File: src/rtl/mem_port_arbiter.sv
// mem_port_arbiter: round-robin arbiter sharing one single-port memory between fetch and load/store ports
module mem_port_arbiter #(
  parameter int WAIT_CYCLES = 1
) (
  input  logic        clk,
  input  logic        Reset,
  input  logic        IReq,
  input  logic [31:0] IAddr,
  input  logic        DReq,
  input  logic        DWrite,
  input  logic [31:0] DAddr,
  input  logic [31:0] DWData,
  input  logic [31:0] MemRData,
  output logic [31:0] MemAddr,
  output logic [31:0] MemWData,
  output logic        MemWrite,
  output logic        IAck,
  output logic        DAck,
  output logic [31:0] IRData,
  output logic [31:0] DRData,
  output logic        Err,
  output logic        Busy,
  output logic [1:0]  ArbState
);
  typedef enum logic [1:0] {IDLE, ACCESS, WAIT, RESP} state_t;
  state_t state;
  logic grantD, lastD, isWrite;
  logic [2:0] waitCnt;
  logic pickD, reqWrite, reqMis, toResp;
  logic [31:0] reqAddr;
  always_comb begin
    pickD = DReq & (~IReq | ~lastD);
    reqAddr = pickD ? DAddr : IAddr;
    reqWrite = pickD & DWrite;
    reqMis = |reqAddr[1:0];
    toResp = (state == ACCESS && WAIT_CYCLES == 0) || (state == WAIT && waitCnt == 3'd1);
  end
  assign Busy = state != IDLE;
  assign ArbState = state;
  always_ff @(posedge clk or negedge Reset) begin
    if (!Reset) begin
      state <= IDLE;
      grantD <= 1'b0;
      lastD <= 1'b1;
      isWrite <= 1'b0;
      waitCnt <= 3'd0;
      MemAddr <= 32'd0;
      MemWData <= 32'd0;
      MemWrite <= 1'b0;
      IAck <= 1'b0;
      DAck <= 1'b0;
      Err <= 1'b0;
      IRData <= 32'd0;
      DRData <= 32'd0;
    end else begin
      MemWrite <= 1'b0;
      IAck <= 1'b0;
      DAck <= 1'b0;
      Err <= 1'b0;
      case (state)
        IDLE: if (IReq | DReq) begin
          grantD <= pickD;
          lastD <= pickD;
          isWrite <= reqWrite;
          if (reqMis) begin
            // misaligned requests skip the memory entirely and respond with Err
            state <= RESP;
            Err <= 1'b1;
            IAck <= ~pickD;
            DAck <= pickD;
          end else begin
            state <= ACCESS;
            MemAddr <= reqAddr;
            MemWData <= DWData;
            MemWrite <= reqWrite;
          end
        end
        ACCESS: begin
          waitCnt <= 3'(WAIT_CYCLES);
          state <= WAIT_CYCLES > 0 ? WAIT : RESP;
        end
        WAIT: begin
          waitCnt <= waitCnt - 3'd1;
          state <= waitCnt == 3'd1 ? RESP : WAIT;
        end
        RESP: state <= IDLE;
      endcase
      if (toResp) begin
        IAck <= ~grantD;
        DAck <= grantD;
        if (!isWrite && grantD) DRData <= MemRData;
        if (!isWrite && !grantD) IRData <= MemRData;
      end
    end
  end
endmodule

File: config.mk
export PLATFORM = ihp-sg13g2
export DESIGN_NAME = mem_port_arbiter
export DESIGN_NICKNAME = d
export VERILOG_FILES = /design/src/rtl/mem_port_arbiter.sv
export SDC_FILE = /design/constraint.sdc
export NUM_CORES = 1
export LEC_CHECK = 0
export BUFFER_PORTS_ARGS = -buffer_cell sg13g2_buf_2
export CORE_ASPECT_RATIO = 1.2
export CORE_MARGIN = 35
export CORE_UTILIZATION = 30
export CTS_BUF_LIST = sg13g2_buf_2 sg13g2_buf_4 sg13g2_buf_8
export DETAILED_ROUTE_END_ITERATION = 10
export GPL_ROUTABILITY_DRIVEN = 1
export SETUP_SLACK_MARGIN = 0.2
export SKIP_LAST_GASP = 1
export SLEW_MARGIN = 5
export SYNTH_ARGS = -nofsm -noshare
export SYNTH_HDL_FRONTEND = slang
export SYNTH_SLANG_ARGS = --single-unit
File: constraint.sdc
create_clock -name clk -period 1.35 [get_ports clk]
set_input_delay 0.0675 -clock clk [delete_from_list [all_inputs] [get_ports clk]]
set_output_delay 0.0675 -clock clk [all_outputs]
set_load 0.05 [all_outputs]
### Yosys cells after proc, flatten, opt, wreduce, memory -nomap -nowiden

Cells that the tools add are included.

* bits of input ports: 133
* word-level logic and storage cells: 61
* bits in registers: 140
* output and inout port bits: 135

* bitwise operators: 9
* add/sub/neg operators: 1
* reductions and logical operators: 13
* muxes and demuxes: 20
* eq/ne operators: 5

Operators by type and width (number)
* two-way mux 32 bit: 1
* two-way mux 1 bit: 15
* case mux 2 bit (4 select lines): 1
* case mux 3 bit (2 select lines): 1
* AND reduction 2 bit: 3
* NOT 1 bit: 5
* == test 2 bit, second input constant: 2
* two-way mux 2 bit: 2
* nonzero test 2 bit: 2
* == test 3 x 1 -> 1 bit, second input constant: 1
* logical AND 1 bit: 3
* AND reduction 3 bit: 1
* subtractor 3 x 1 -> 3 bit, second input constant: 1
* bitwise AND 1 bit: 2
* == test 2 x 1 -> 1 bit, second input constant: 1
* logical NOT 1 bit: 2
* logical NOT 2 bit: 1
* inequality test 2 bit, second input constant: 1
* bitwise OR 1 bit: 2
* OR reduction 2 bit: 1

### Longest topological paths before layout

Gate-level depths: netlist of run 1.

* depth in word-level cells: 9
* mapped depth: 7
* gate-level depth less buffers: 4

### Worst setup path before layout of run 1

OpenSTA, ideal clock, no wires.

* path kind: reg-to-reg
* start: register state[1], in the netlist ArbState[1]
* end: register IRData[10]
* period minus slack after synthesis: 1267 ps
* path slack: 83 ps
* buffers on the path: 2
* cell stages (with the launch flop): 6
* arrival time: 1143 ps
* library setup time: 123 ps
* data required time: 1227 ps
* cell sequence: dfrbpq_1 > buf_8 > nand4_1 > nor3_2 > buf_8 > mux2_1

* cells in the longest elaborated chain, start to end: 3

RTL lines
* from (decl): RTL line 26 `state_t state;`
* from (signal assigned): RTL line 80 `state <= WAIT_CYCLES > 0 ? WAIT : RESP;`
* from (signal assigned): RTL line 84 `state <= waitCnt == 3'd1 ? RESP : WAIT;`
* == test 2 bit: RTL line 36 `toResp = (state == ACCESS && WAIT_CYCLES == 0) || (state == WAIT && waitCnt == 3'd1);`
* logical AND 1 bit: RTL line 36
* AND reduction 2 bit (no line)
* to (signal assigned): RTL line 92 `if (!isWrite && !grantD) IRData <= MemRData;`
* to (decl): RTL line 19 `output logic [31:0] IRData,`

No other way between the ends.
A chain may end at the register's enable or synchronous reset.

### Worst setup path in the final report of run 1

* start: register lastD
* end: register MemAddr[9]

* cells in the longest elaborated chain, start to end: 7

RTL lines
* from (decl): RTL line 27 `logic grantD, lastD, isWrite;`
* from (signal assigned): RTL line 63 `lastD <= pickD;`
* NOT 1 bit *: RTL line 32 `pickD = DReq & (~IReq | ~lastD);`
* bitwise OR 1 bit *: RTL line 32
* bitwise AND 1 bit *: RTL line 32
* two-way mux 32 bit *: RTL line 33 `reqAddr = pickD ? DAddr : IAddr;`
* OR reduction 2 bit: RTL line 35 `reqMis = |reqAddr[1:0];`
* NOT 1 bit (no line)
* AND reduction 3 bit (no line)
* to (signal assigned): RTL line 73 `MemAddr <= reqAddr;`
* to (decl): RTL line 14 `output logic [31:0] MemAddr,`

Mark *: on every way between the ends. The rest lies on a longest branch, timed or not.

==> impl_summary.md, run 1 <==
Placed design
Including well taps, the total number of placed cells is 670. Detailed placement ended at an HPWL of 25.1 mm. The port buffer count is 267. The final weighted congestion in routability-driven placement is 0.592. The placement-stage cell area is 13200 sq um.

Route
After detailed routing, the number of vias per cell comes to 5.46. The number of remaining DRC errors is 0. The pre-antenna-repair detailed-routing pass consisted of 4 iterations. The number of design-rule violations left by the first detailed-router iteration is 174.

Dividing the detail-routed wire length by the instance count gives 38.3 microns. After detailed routing, the wire length on Metal2 is 16.5 mm. The count of antenna-violating nets left after detailed routing is 0. The routed wire length is 31.5 mm. The final route contains 4490 vias. Wire segments on Metal3 add up to 14.5 mm in the final route. Wire segments on Metal4 add up to 547 microns in the final route.

Yosys
The cell count after synthesis came out at 369. For this run, the number of Yosys warnings is 1. The total nets after synthesis is 502. Of the total synthesized cell area, the portion taken by AND, OR, NAND and NOR gates is 0.0298. The synthesized design contains 140 register bits. Of the post-synthesis cell area, the dominant cell type holds 0.651. Measured against the total synthesized area, the mux share comes to 0.274.

sg13g2_dfrbpq_1 takes more of the synthesized area than any other cell. The distinct cell type count after synthesis is 29. The sequential cell area fraction in the yosys report is 0.651.

The post-synthesis xor/xnor area fraction is 0.00138. The combined area of all synthesized cells is 10500 sq um. The complex-gate fraction of the synthesized area is 0.0114.

A synthesized cell averages 28.5 sq um. By area, the combinational part of the netlist is dominated by multiplexers. The prevailing post-synth register cell is sg13g2_dfrbpq_1. In the post-synthesis netlist, the biggest area contributors are sg13g2_dfrbpq_1, sg13g2_mux2_1, sg13g2_buf_8, sg13g2_buf_4, sg13g2_buf_2.

STA
Setup violations remaining at the end of the flow were counted as 0. The tightest slew margin relative to the limit is 0.906. On the final layout, the worst clock skew is 0.00676 ns. Setup repair after global routing could not meet its margin everywhere. The maximum clock frequency is 905 MHz.

The post-route minimum period is 1.11 ns. For the pin with the worst max-slew slack, the measured transition is 0.236 ns. The number of max-fanout violations in the final report came to 1. The max-slew violation total from the final report is 0. The number of endpoints with negative hold slack in the final report is 0. Hold is met by 0.0419 ns. The sum of negative setup slack is 0 ns. In the finished design, the share of the clock period the worst path needs comes to 0.819.

Worst setup path
The worst endpoint required time is 1.53 ns. The worst setup path is of the reg2reg kind. The worst setup path is launched from a flip-flop.

In this run the worst path has a maximum fanout of 8. In this run the critical register-to-register path is launched from lastD. The flop-to-flop setup slack is 0.24 ns.

The worst setup path is captured at a flip-flop. STA puts the critical path data arrival time at 1.28 ns. The number of cells on the worst reg-to-reg path is 6. The reg-to-reg critical path endpoint is MemAddr[9].

Layout
The number of antenna diodes in the final layout is 0. The total of fill cells in the finished design is 1881. The top cell types in the final layout, fill and taps aside, are sg13g2_buf_2, sg13g2_mux2_1, sg13g2_dfrbpq_1. The number of standard cells in the layout, taps in and fillers out is 823.

For this run, the post-layout net count is 946. The leading cell type in the layout, fill and taps excluded is sg13g2_buf_2. The area added between synthesis and finish is 51.8%. Of the cells placed in the final design, the portion with a size suffix greater than 1 is 0.448. The post-route cell area is 16000 sq um.

Floorplan
The number of well taps is 0. The floorplan has 53 rows. During I/O placement, the number of pins put on the boundary was 268. The die footprint is 66300 sq um. In this run the vertical extent of the chip is 275 microns. The die span in x is 241 microns. The initial utilization of the core area, before any placement, comes to 0.308.

In this run the standard cell core region covers 34200 sq um.

Power and ir drop
The static power due to leakage is 1300 nW. The worst vdd rail ir drop is 11.8 mV. In this run the power density over the cells is 1290 nW/um^2.

Clock network
The clock net in this run drives a total of 140 sinks. The cell sitting at the root of the clock tree is a sg13g2_buf_8. CTS built an H-tree with a depth of 5.

The clock slew at the register clock pins of the worst setup and hold paths is 0.02 ns. The clock tree from TritonCTS is built. In this run the deepest clock path goes through 3 buffers. The number of buffers added by the clock tree synthesis step is 49. For the worst-skew pair, the clock arrives at the later sink with an insertion delay of 0.30 ns.

Worst hold path
The class of the worst hold path is in2reg. The terminating pin of the worst hold path is ArbState[0]. Counting instances, the worst hold path has a depth of 3. The startpoint of the worst hold path is DReq.

Global route
The overall overflow remaining after global route is 0. The first global-routing pass estimated 43.6 mm of wire. The via count of the first global-routing pass is 4965. The pin count of the biggest net entering global routing is 17. The total routing resource utilization after global routing is 0.0612. The initial antenna violation count was 0.

Run status
The final reports fail on max-fanout violations. The run finished, with violations left.

Run
Max-cap violations in this run came to 0.
cell families after synthesis:
logic type	count (synthesis)
AO/OA/AOI/OAI	12
flip-flops	140
XOR/XNOR	1
multiplexers	159
buffers and inverters	25
AND/OR/NAND/NOR	32
stage by stage:
stage | utilization | setup WS, ns | total power, mW
finish | 0.467 | 0.245 | 20.7
floorplan | - | 0.149 | 13.9
CTS | 0.460 | 0.196 | 20.7
detailed placement | 0.387 | 0.0807 | 16.4
global route | 0.467 | 0.177 | 21.5
global placement | 0.387 | 0.126 | 16.3
worst max path at each step:
stage / start / end / slack (ns)
after CTS: lastD / MemWData[15] / 0.20
after global routing: waitCnt[1] / IRData[31] / 0.18
after global placement: waitCnt[1] / DRData[19] / 0.13
final: lastD / MemAddr[9] / 0.24
after floorplan: ArbState[1] / IRData[10] / 0.15
after detailed placement: waitCnt[1] / DRData[18] / 0.08
layout make-up:
cell class	instances	area, sq um	share of cell area
clock buffer	49	1160	0.0723
inverter	4	34.5	0.00216
timing repair buffer	414	4510	0.282
sequential	140	6870	0.430
clock inverter	12	65.3	0.00409
multi-input combinational	204	3350	0.210
power by group:
part	internal, mW	switching [mW]	total (mW)
sequential	8.37	0.701	9.07
combinational	2.80	4.81	7.62
clock	2.68	1.32	4.00
total	13.8	6.83	20.7
worst max-delay path, cell delays in order (launching register included):
cell	delay [ns]
sg13g2_dfrbpq_1	0.18
sg13g2_nand2b_2	0.10
sg13g2_buf_2	0.09
sg13g2_and2_2	0.20
sg13g2_buf_8	0.13
sg13g2_mux2_1	0.17
sg13g2_mux2_1	0.11
cell usage after synthesis (all sizes together) (3+ instances only):
master	instances
a21o	3
a21oi	5
buf	21
dfrbpq	140
inv	4
mux2	159
nand3	4
nor2	7
nor2b	3
nor3	5
o21ai	4
sequential cells by signal (all words and copies together) (netlist names):
register and cells:
ArbState 2, DAck 1, DRData 32, Err 1, IAck 1, IRData 32, MemAddr 32, MemWData 32
MemWrite 1, grantD 1, isWrite 1, lastD 1, waitCnt 3
repair_timing:
action / 4_1_cts / 5_1_grt
pin swaps: 7 / 5
endpoints found under the hold margin: 98 / 1
hold buffers: 67 / 1
gates resized for setup: 22 / 21
setup buffers: 12 / 12
endpoints found under the setup margin: 110 / 117
routing by layer:
layer | track usage | up-vias | part of all wire
Metal1 | - | 2329 | -
Metal2 | 0.146 | 2097 | 0.52
Metal3 | 0.103 | 64 | 0.46
Metal5 | 0 | - | 0
Metal4 | 0.000577 | 0 | 0.017
Note: power is estimated with default switching activity, not from simulation.
==> run 2: changes to the inputs <==
- ABC_AREA: default -> 1
- clock period: 1.35 -> 1.1 ns (I/O delays scaled with it)
==> run 2 against run 1 <==
  * The run still ends with max-fanout violations unresolved
  * Clock skew shrank 0.0023 ns
  * Via count is 46% higher
  * Sequential cell count stayed put
  * Utilization is 2.3 points higher
  * Clock power is 26% higher
  * Fmax rose by 5.0%
  * Power rose by 32%
  * Cell count grew 49%
  * Hold slack lost 0.016 ns
  * Sequential share of layout area shrank 7.5 points
  * Cell area is 21% higher
==> impl_summary.md, run 2 <==
Layout
The fraction of final layout cells sized beyond drive strength 1 is 0.520 (+0.0716). The area of all sequential standard cells is 6860 sq um (about the same). The number of nets at the end of the flow is 1347 (+42%).

Relative to the synthesized area, the layout overhead comes to 59.5%. The final standard cell utilization of the core came to 0.490 (+0.0230). The leading cell type in the layout, fill and taps excluded is sg13g2_buf_2. The multi-input gate area in the final layout came to 4860 sq um (+45%). The antenna diode instance count is 0 (unchanged).

The top cell types in the final layout, fill and taps aside, are sg13g2_buf_2, sg13g2_nand2_2, sg13g2_nand3_1. The total of fill cells in the finished design is 2207 (+17%).

STA
The final cycle utilization of the critical path was 0.956 (+0.138). The max-slew violation total from the final report was 0 (unchanged). The pin slew with the least headroom to its limit came to 0.267 ns (+0.0315 ns). Setup repair after global routing could not meet its margin everywhere. The number of max-fanout violations in the final report is 1 (unchanged). The tightest slew margin relative to the limit is 0.893 (-0.0125).

The clock skew was 0.00447 ns (-0.00229 ns). The post-route minimum period is 1.05 ns (-0.0531 ns). The maximum clock frequency is 951 MHz (+5.0%). The worst setup margin is 0.0481 ns (-0.197 ns). The final setup violation count came to 0 (unchanged). The number of endpoints with negative hold slack in the final report is 0 (unchanged).

Floorplan
The starting utilization of the core area is 0.307 (-0.000371). The die span in x is 254 microns (+5.2%). The number of well taps is 0 (unchanged). The vertical die dimension came to 290 microns (+5.5%).

The die footprint is 73600 sq um (+11%). The total I/O pin count was 268 (unchanged). The core footprint is 39500 sq um (+15%).

The row count came to 57 (+7.5%).

Yosys
Of all cell types, the one taking the most synthesized area is sg13g2_dfrbpq_1. The number of synthesized register bits is 140 (unchanged). The average cell area after synthesis is 17.1 sq um (-40%). The combined area of all synthesized cells is 12100 sq um (+15%). By count the netlist is led by sg13g2_nand2_1, sg13g2_nand3_1, sg13g2_dfrbpq_1. The gate count after technology mapping was 711 (+93%). The prevailing post-synth register cell is sg13g2_dfrbpq_1. The area share of and/or/nand/nor cells after synthesis is 0.363 (+0.334). The distinct cell type count after synthesis was 21 (-28%). The total nets after synthesis is 844 (+68%).

The most numerous cell in the Yosys netlist is sg13g2_nand2_1. The post-synthesis xor/xnor area fraction is 0 (-0.00138). The complex-gate fraction of the synthesized area is 0.00942 (-0.00195). By area, the combinational part of the netlist is dominated by simple AND/OR/NAND/NOR gates. The sequential cell area fraction in the yosys report is 0.565 (-0.0862). The portion of netlist area occupied by mux cells is 0 (-0.274). Ranked by total cell area, the synthesized netlist is headed by sg13g2_dfrbpq_1, sg13g2_nand3_1, sg13g2_nand2_1, sg13g2_nand2_2, sg13g2_buf_8. The share of the synthesized area in the top cell type came to 0.565 (-0.0862). The count of warnings emitted by yosys is 1 (unchanged).

Route
The detailed-routed wire length on Metal4 is 505 microns (-7.7%). The number of remaining DRC errors came to 0 (unchanged). The Metal2 layer wirelength in the final routing is 20.9 mm (+27%). The detailed-route via count is 6546 (+46%).

The count of antenna-violating nets left after detailed routing is 0 (unchanged). The routed wire length came to 40.3 mm (+28%). The first-pass iteration count of the detailed router came to 4 (unchanged). The via density per instance is 5.34 (-2.1%). The average detailed-routed wire length per instance is 32.9 microns (-14%). The number of design-rule violations left by the first detailed-router iteration is 275 (+58%). The routed length on Metal3 came to 18.9 mm (+30%).

Clock network
The maximum root-to-sink buffer count is 3 (unchanged). The clock tree from TritonCTS is built. The clock slew at the register clock pins of the worst setup and hold paths is 0.03 ns (about the same). The H-tree depth is 5 (unchanged).

The clock latency reported for the late side of the worst-skew pair is 0.30 ns (about the same). The total number of clock tree sinks was 140 (unchanged). The number of buffers added by the clock tree synthesis step is 49 (unchanged). The root buffer selected by CTS is sg13g2_buf_8.

Worst hold path
The startpoint of the worst hold path is DAddr[10]. The class of the worst hold path is in2reg. The number of instances on the worst hold path came to 5 (+2).

Global route
The pin count of the biggest net entering global routing is 17 (unchanged). The overall overflow remaining after global route is 0 (unchanged). The via count of the first global-routing pass is 7007 (+41%). The total routing resource utilization after global routing came to 0.0704 (+0.00915). The global-route wire length before repair is 57.3 mm (+31%). The initial antenna violation count is 0 (unchanged).

Worst setup path
The endpoint class of the critical path is a flip-flop. In this run the critical register-to-register path is launched from ArbState[1]. The worst endpoint required time is 1.28 ns (-0.25 ns). The count of cells along the worst register-to-register path is 9 (+3). The critical path launch point type is a flip-flop. The critical path starts at ArbState[1]. The arrival time of the worst setup path is 1.23 ns (-0.05 ns). The worst setup path is of the reg2reg kind. The maximum fanout along the worst path is 8 (unchanged).

Run status
The checks that failed: max-fanout violations. The run finished, with violations left.

Power and ir drop
The switching share of power is 0.360 (+0.0293). The areal power density over the cells is 1410 nW/um^2 (+9.1%). The power consumption is 27.3 mW (+32%). The total net switching power is 9.83 mW (+44%). The worst vdd rail ir drop is 18.2 mV (+54%).

The register share of total power is 0.410 (-0.028). The clock group share of total power is 0.184 (-0.009). The internal cell power is 17.5 mW (+26%). The combinational power share is 0.406 (+0.038). The static power due to leakage is 1450 nW (+12%).

Placed design
The final weighted congestion in routability-driven placement came to 0.601 (+1.5%). The HPWL after detailed placement came to 31.0 mm (+23%). The pre-CTS worst setup slack is -0.00319 ns (-0.0839 ns). The port buffer count came to 267 (unchanged).

Run
The max-capacitance violation count was 0 (unchanged).
[run 2: logic make-up (layout without fill, tap and decap cells)]
family                 count (synthesis)  count (layout)
AND/OR/NAND/NOR                      498             498
flip-flops                           140             140
buffers and inverters                 62             576
AO/OA/AOI/OAI                         11              11
[run 2: power by group through the flow]
stage	logic [mW]	registers, mW	clock network [mW]
3_5_place_dp	10.1	11.2	0
5_1_grt	11.8	11.4	5.35
4_1_cts	10.9	11.2	5.09
6_report	11.1	11.2	5.03
3_3_place_gp	10.0	11.2	0
2_1_floorplan	3.00	14.7	0
[run 2: timing repair]
action,CTS,global route
gates resized for setup,77,49
endpoints found under the setup margin,136,138
hold endpoints to repair,110,1
hold buffers,80,1
pin swaps,30,18
setup buffers,26,6
[run 2: metrics by stage]
stage	setup TNS [ns]	std cells	hold WS, ns	area, sq um
after floorplan	0	711	0.152	12500
after global placement	0	1050	0.229	15500
after detailed placement	-0.00319	1050	0.233	15500
after CTS	0	1218	0.000221	18900
after global routing	-0.523	1225	0.00787	19400
final	0	1225	0.0261	19400
[run 2: cell type report]
class | instances | share of cell area
clock inverters | 12 | 0.00337
flip-flops and latches | 140 | 0.354
clock buffers | 50 | 0.0602
multi-input cells | 509 | 0.251
inverters | 10 | 0.00403
repair buffers | 504 | 0.327
[run 2: routing by layer]
metal,share of wire,global-route usage
Metal5,0,0
Metal4,0.013,0
Metal3,0.47,0.119
Metal2,0.52,0.166
[run 2: path summary, 6_finish.rpt]
check                         endpoint  slack (ns)
min reg2reg                 MemAddr[1]        0.28
max in group asynchronous   MemAddr[6]        0.56
min                        MemAddr[10]        0.03
min in group asynchronous   IRData[31]        0.16
max                         IRData[20]        0.05
max reg2reg                 IRData[20]        0.05
[run 2: worst max-delay path: stages, from the launching register on]
cell and delay (ns):
sg13g2_dfrbpq_2 0.21, sg13g2_inv_2 0.03, sg13g2_nor2_2 0.07, sg13g2_nand2_2 0.08, sg13g2_nor3_2 0.14, sg13g2_nand2_2 0.11, sg13g2_buf_8 0.12, sg13g2_buf_16 0.09
sg13g2_nand2_2 0.03, sg13g2_nand2_2 0.04
==> run 3: changes to the inputs <==
- PLACE_DENSITY: default -> 0.59
==> run 3 against run 2 <==
  * The run still ends with max-fanout violations unresolved
  * Largest power group is now combinational cells
  * Combinational power grew 5%
  * Critical endpoint is now IRData[0]
  * Sequential share of layout area shrank 1.4 points
  * Global-route usage shrank 0.11 points
==> impl_summary.md, run 3 (synthesis gave the netlist of run 2 again) <==
Worst setup path
The worst register-to-register path begins at ArbState[1]. The setup path with the least slack is of type reg2reg. The endpoint class of the critical path is a flip-flop.

The worst stage delay on the critical path is 0.20 ns (about the same). The maximum fanout along the worst path is 6 (-2). The number of buffers and inverters on the critical path came to 4 (+1). The worst endpoint required time was 1.28 ns (about the same). Walking the worst path, the cells encountered are inv_2 -> nor2_2 -> nand2_2 -> nor3_2 -> buf_8 -> nand2_2 -> buf_4 -> buf_4 -> nand2_1 -> nand2_1.

The critical path ends at IRData[0]. Among cell families on the critical path, the largest total delay comes from simple AND/OR/NAND/NOR gates. The largest individual stage delay along the critical path comes from the cell sg13g2_dfrbpq_2. The number of logic stages on the critical path including buffering is 10 (+1). The reg-to-reg critical path endpoint is IRData[0]. The startpoint of the worst setup timing path is ArbState[1]. STA classifies the critical path startpoint as a flip-flop.

The count of cells along the worst register-to-register path came to 10 (+1). The flop-to-flop setup slack came to 0.05 ns (about the same). The arrival time of the worst setup path is 1.23 ns (about the same).

Route
The number of design-rule violations left by the first detailed-router iteration is 307 (+12%). The Metal2 layer wirelength in the final routing is 19.6 mm (-6.3%). The detailed-route via count came to 6560 (+0.21%). The number of remaining DRC errors is 0 (unchanged).

The first-pass iteration count of the detailed router is 6 (+2). The routed length on Metal3 is 19.4 mm (+2.9%). The detailed-routed wire length on Metal4 was 469 microns (-7.1%). The average detailed-routed wire length per instance is 31.5 microns (-4.2%). The via density per instance is 5.24 (-2.0%). The routed wire length is 39.5 mm (-2.0%). The count of antenna-violating nets left after detailed routing is 0 (unchanged).

Power and ir drop
The worst vdd rail ir drop came to 22.1 mV (+21%). The total net switching power is 9.90 mW (+0.73%). The internal cell power was 18.0 mW (+2.7%). The combinational power share was 0.418 (+0.012).

The power consumption is 27.9 mW (+2.0%). The areal power density over the cells came to 1380 nW/um^2 (-2.2%). The static power due to leakage is 1420 nW (-2.2%). The register share of total power came to 0.402 (-0.008).

The switching share of power was 0.355 (-0.00447). The clock group share of total power is 0.180 (-0.004).

Placed design
The placement-stage cell area is 15800 sq um (+2.4%). The HPWL after detailed placement is 30.8 mm (-0.76%). The final weighted congestion in routability-driven placement is 0.601 (about the same). The port buffer count is 267 (unchanged). The placed cell count came to 1058 (+0.76%). The pre-CTS worst setup slack is -0.0197 ns (-0.0165 ns).

Layout
The number of standard cells in the layout, taps in and fillers out was 1253 (+2.3%). The area added between synthesis and finish is 66.2%. The leading cell type in the layout, fill and taps excluded is sg13g2_buf_2. The number of nets at the end of the flow is 1375 (+2.1%). The final standard cell utilization of the core came to 0.511 (+0.0209). The top cell types in the final layout, fill and taps aside, are sg13g2_buf_2, sg13g2_nand2_2, sg13g2_nand3_1. The fraction of final layout cells sized beyond drive strength 1 was 0.536 (+0.0163). The post-route cell area is 20200 sq um (+4.3%).

The antenna diode instance count came to 0 (unchanged).

STA
The final cycle utilization of the critical path is 0.952 (-0.00435). The final setup violation count is 0 (unchanged). The worst setup margin is 0.0529 ns (+0.00479 ns). The tightest slew margin relative to the limit was 0.902 (+0.00821). The number of endpoints with negative hold slack in the final report is 0 (unchanged). The max-slew violation total from the final report is 0 (unchanged). The post-route minimum period is 1.05 ns (-0.00479 ns). The pin slew with the least headroom to its limit is 0.247 ns (-0.0206 ns). Setup repair after global routing could not meet its margin everywhere. The number of max-fanout violations in the final report is 1 (unchanged). The clock skew was 0.00557 ns (+0.00110 ns). The sum of negative setup slack came to 0 ns (unchanged).

The maximum clock frequency is 955 MHz (+0.46%). The final hold slack is 0.0235 ns (-0.00263 ns).

Floorplan
The starting utilization of the core area was 0.307 (unchanged). The die span in x was 254 microns (unchanged). The number of well taps was 0 (unchanged). The row count came to 57 (unchanged).

The total I/O pin count came to 268 (unchanged). The die footprint is 73600 sq um (unchanged). The vertical die dimension was 290 microns (unchanged). The core footprint was 39500 sq um (unchanged).

Clock network
The maximum root-to-sink buffer count came to 3 (unchanged). The clock latency reported for the late side of the worst-skew pair came to 0.30 ns (about the same). The H-tree depth was 5 (unchanged).

The total number of clock tree sinks is 140 (unchanged). TritonCTS built the clock tree. The clock slew at the register clock pins of the worst setup and hold paths came to 0.02 ns (about the same).

The root buffer selected by CTS is sg13g2_buf_8. The number of buffers added by the clock tree synthesis step is 49 (unchanged).

Run status
The checks that failed: max-fanout violations. The run finished, with violations left.

Global route
The Metal4 routing resource usage after global routing was 0.00121 (+0.00121). The global-route wire length before repair is 56.9 mm (-0.72%). The initial antenna violation count is 0 (unchanged). The Metal3 demand-to-capacity share in global routing came to 0.124 (+0.00440). The pin count of the biggest net entering global routing is 17 (unchanged).

The overall overflow remaining after global route is 0 (unchanged). The total routing resource utilization after global routing was 0.0693 (-0.00106). The global routing Metal2 resource utilization is 0.155 (-0.0115). The via count of the first global-routing pass is 7269 (+3.7%).

The most heavily used metal layer in global routing is Metal2.

Worst hold path
The class of the worst hold path is in2async.

Run
The max-capacitance violation count is 0 (unchanged).
run 3: cell count changes in the layout (fill, tap and decap cells not counted), sizes merged:
cell	before	now
buf	473	499
dlygate4sd3	81	83
run 3: power by group through the flow:
stage	clock network, mW	logic [mW]	registers [mW]
after floorplan	0	3.00	14.7
after global placement	0	10.2	11.2
after detailed placement	0	10.3	11.2
after CTS	5.10	11.3	11.2
after global routing	5.36	12.4	11.4
final	5.02	11.6	11.2
run 3: area by class of cell:
class                      instances  area (sq um)
timing repair buffer             532          7110
fill                            2189         19300
multi-input combinational        509          4890
inverter                          10          83.5
clock buffer                      50          1160
sequential                       140          6860
clock inverter                    12          65.3
run 3: per-layer routing:
metal	vias to the layer above	share of wire
Metal5	-	0
Metal4	0	0.012
Metal3	66	0.49
Metal2	3001	0.50
Metal1	3493	-
run 3: what timing repair did:
| item | CTS | global route |
|---|---|---|
| hold endpoints to repair | 111 | 1 |
| gates resized for setup | 99 | 61 |
| pin swaps | 13 | 16 |
| setup buffers | 44 | 6 |
| hold buffers | 82 | 1 |
| endpoints found under the setup margin | 133 | 138 |
run 3: how the worst min path moves through the flow:
stage / slack (ns) / end / from
after global routing: 0.008 / IRData[8] / Reset
final: 0.02 / IRData[8] / Reset
after CTS: 0.001 / MemAddr[20] / IAddr[20]
after global placement: 0.23 / MemWData[25] / DWData[25]
after detailed placement: 0.23 / MemWData[5] / DWData[5]
after floorplan: 0.15 / DAck / Reset
run 3: worst reg2reg max path: cells and delay by family (launching register included):
kind          cells  stage delay [ns]
flops             1             0.20
simple gates      6             0.40
buf+inv           4             0.34
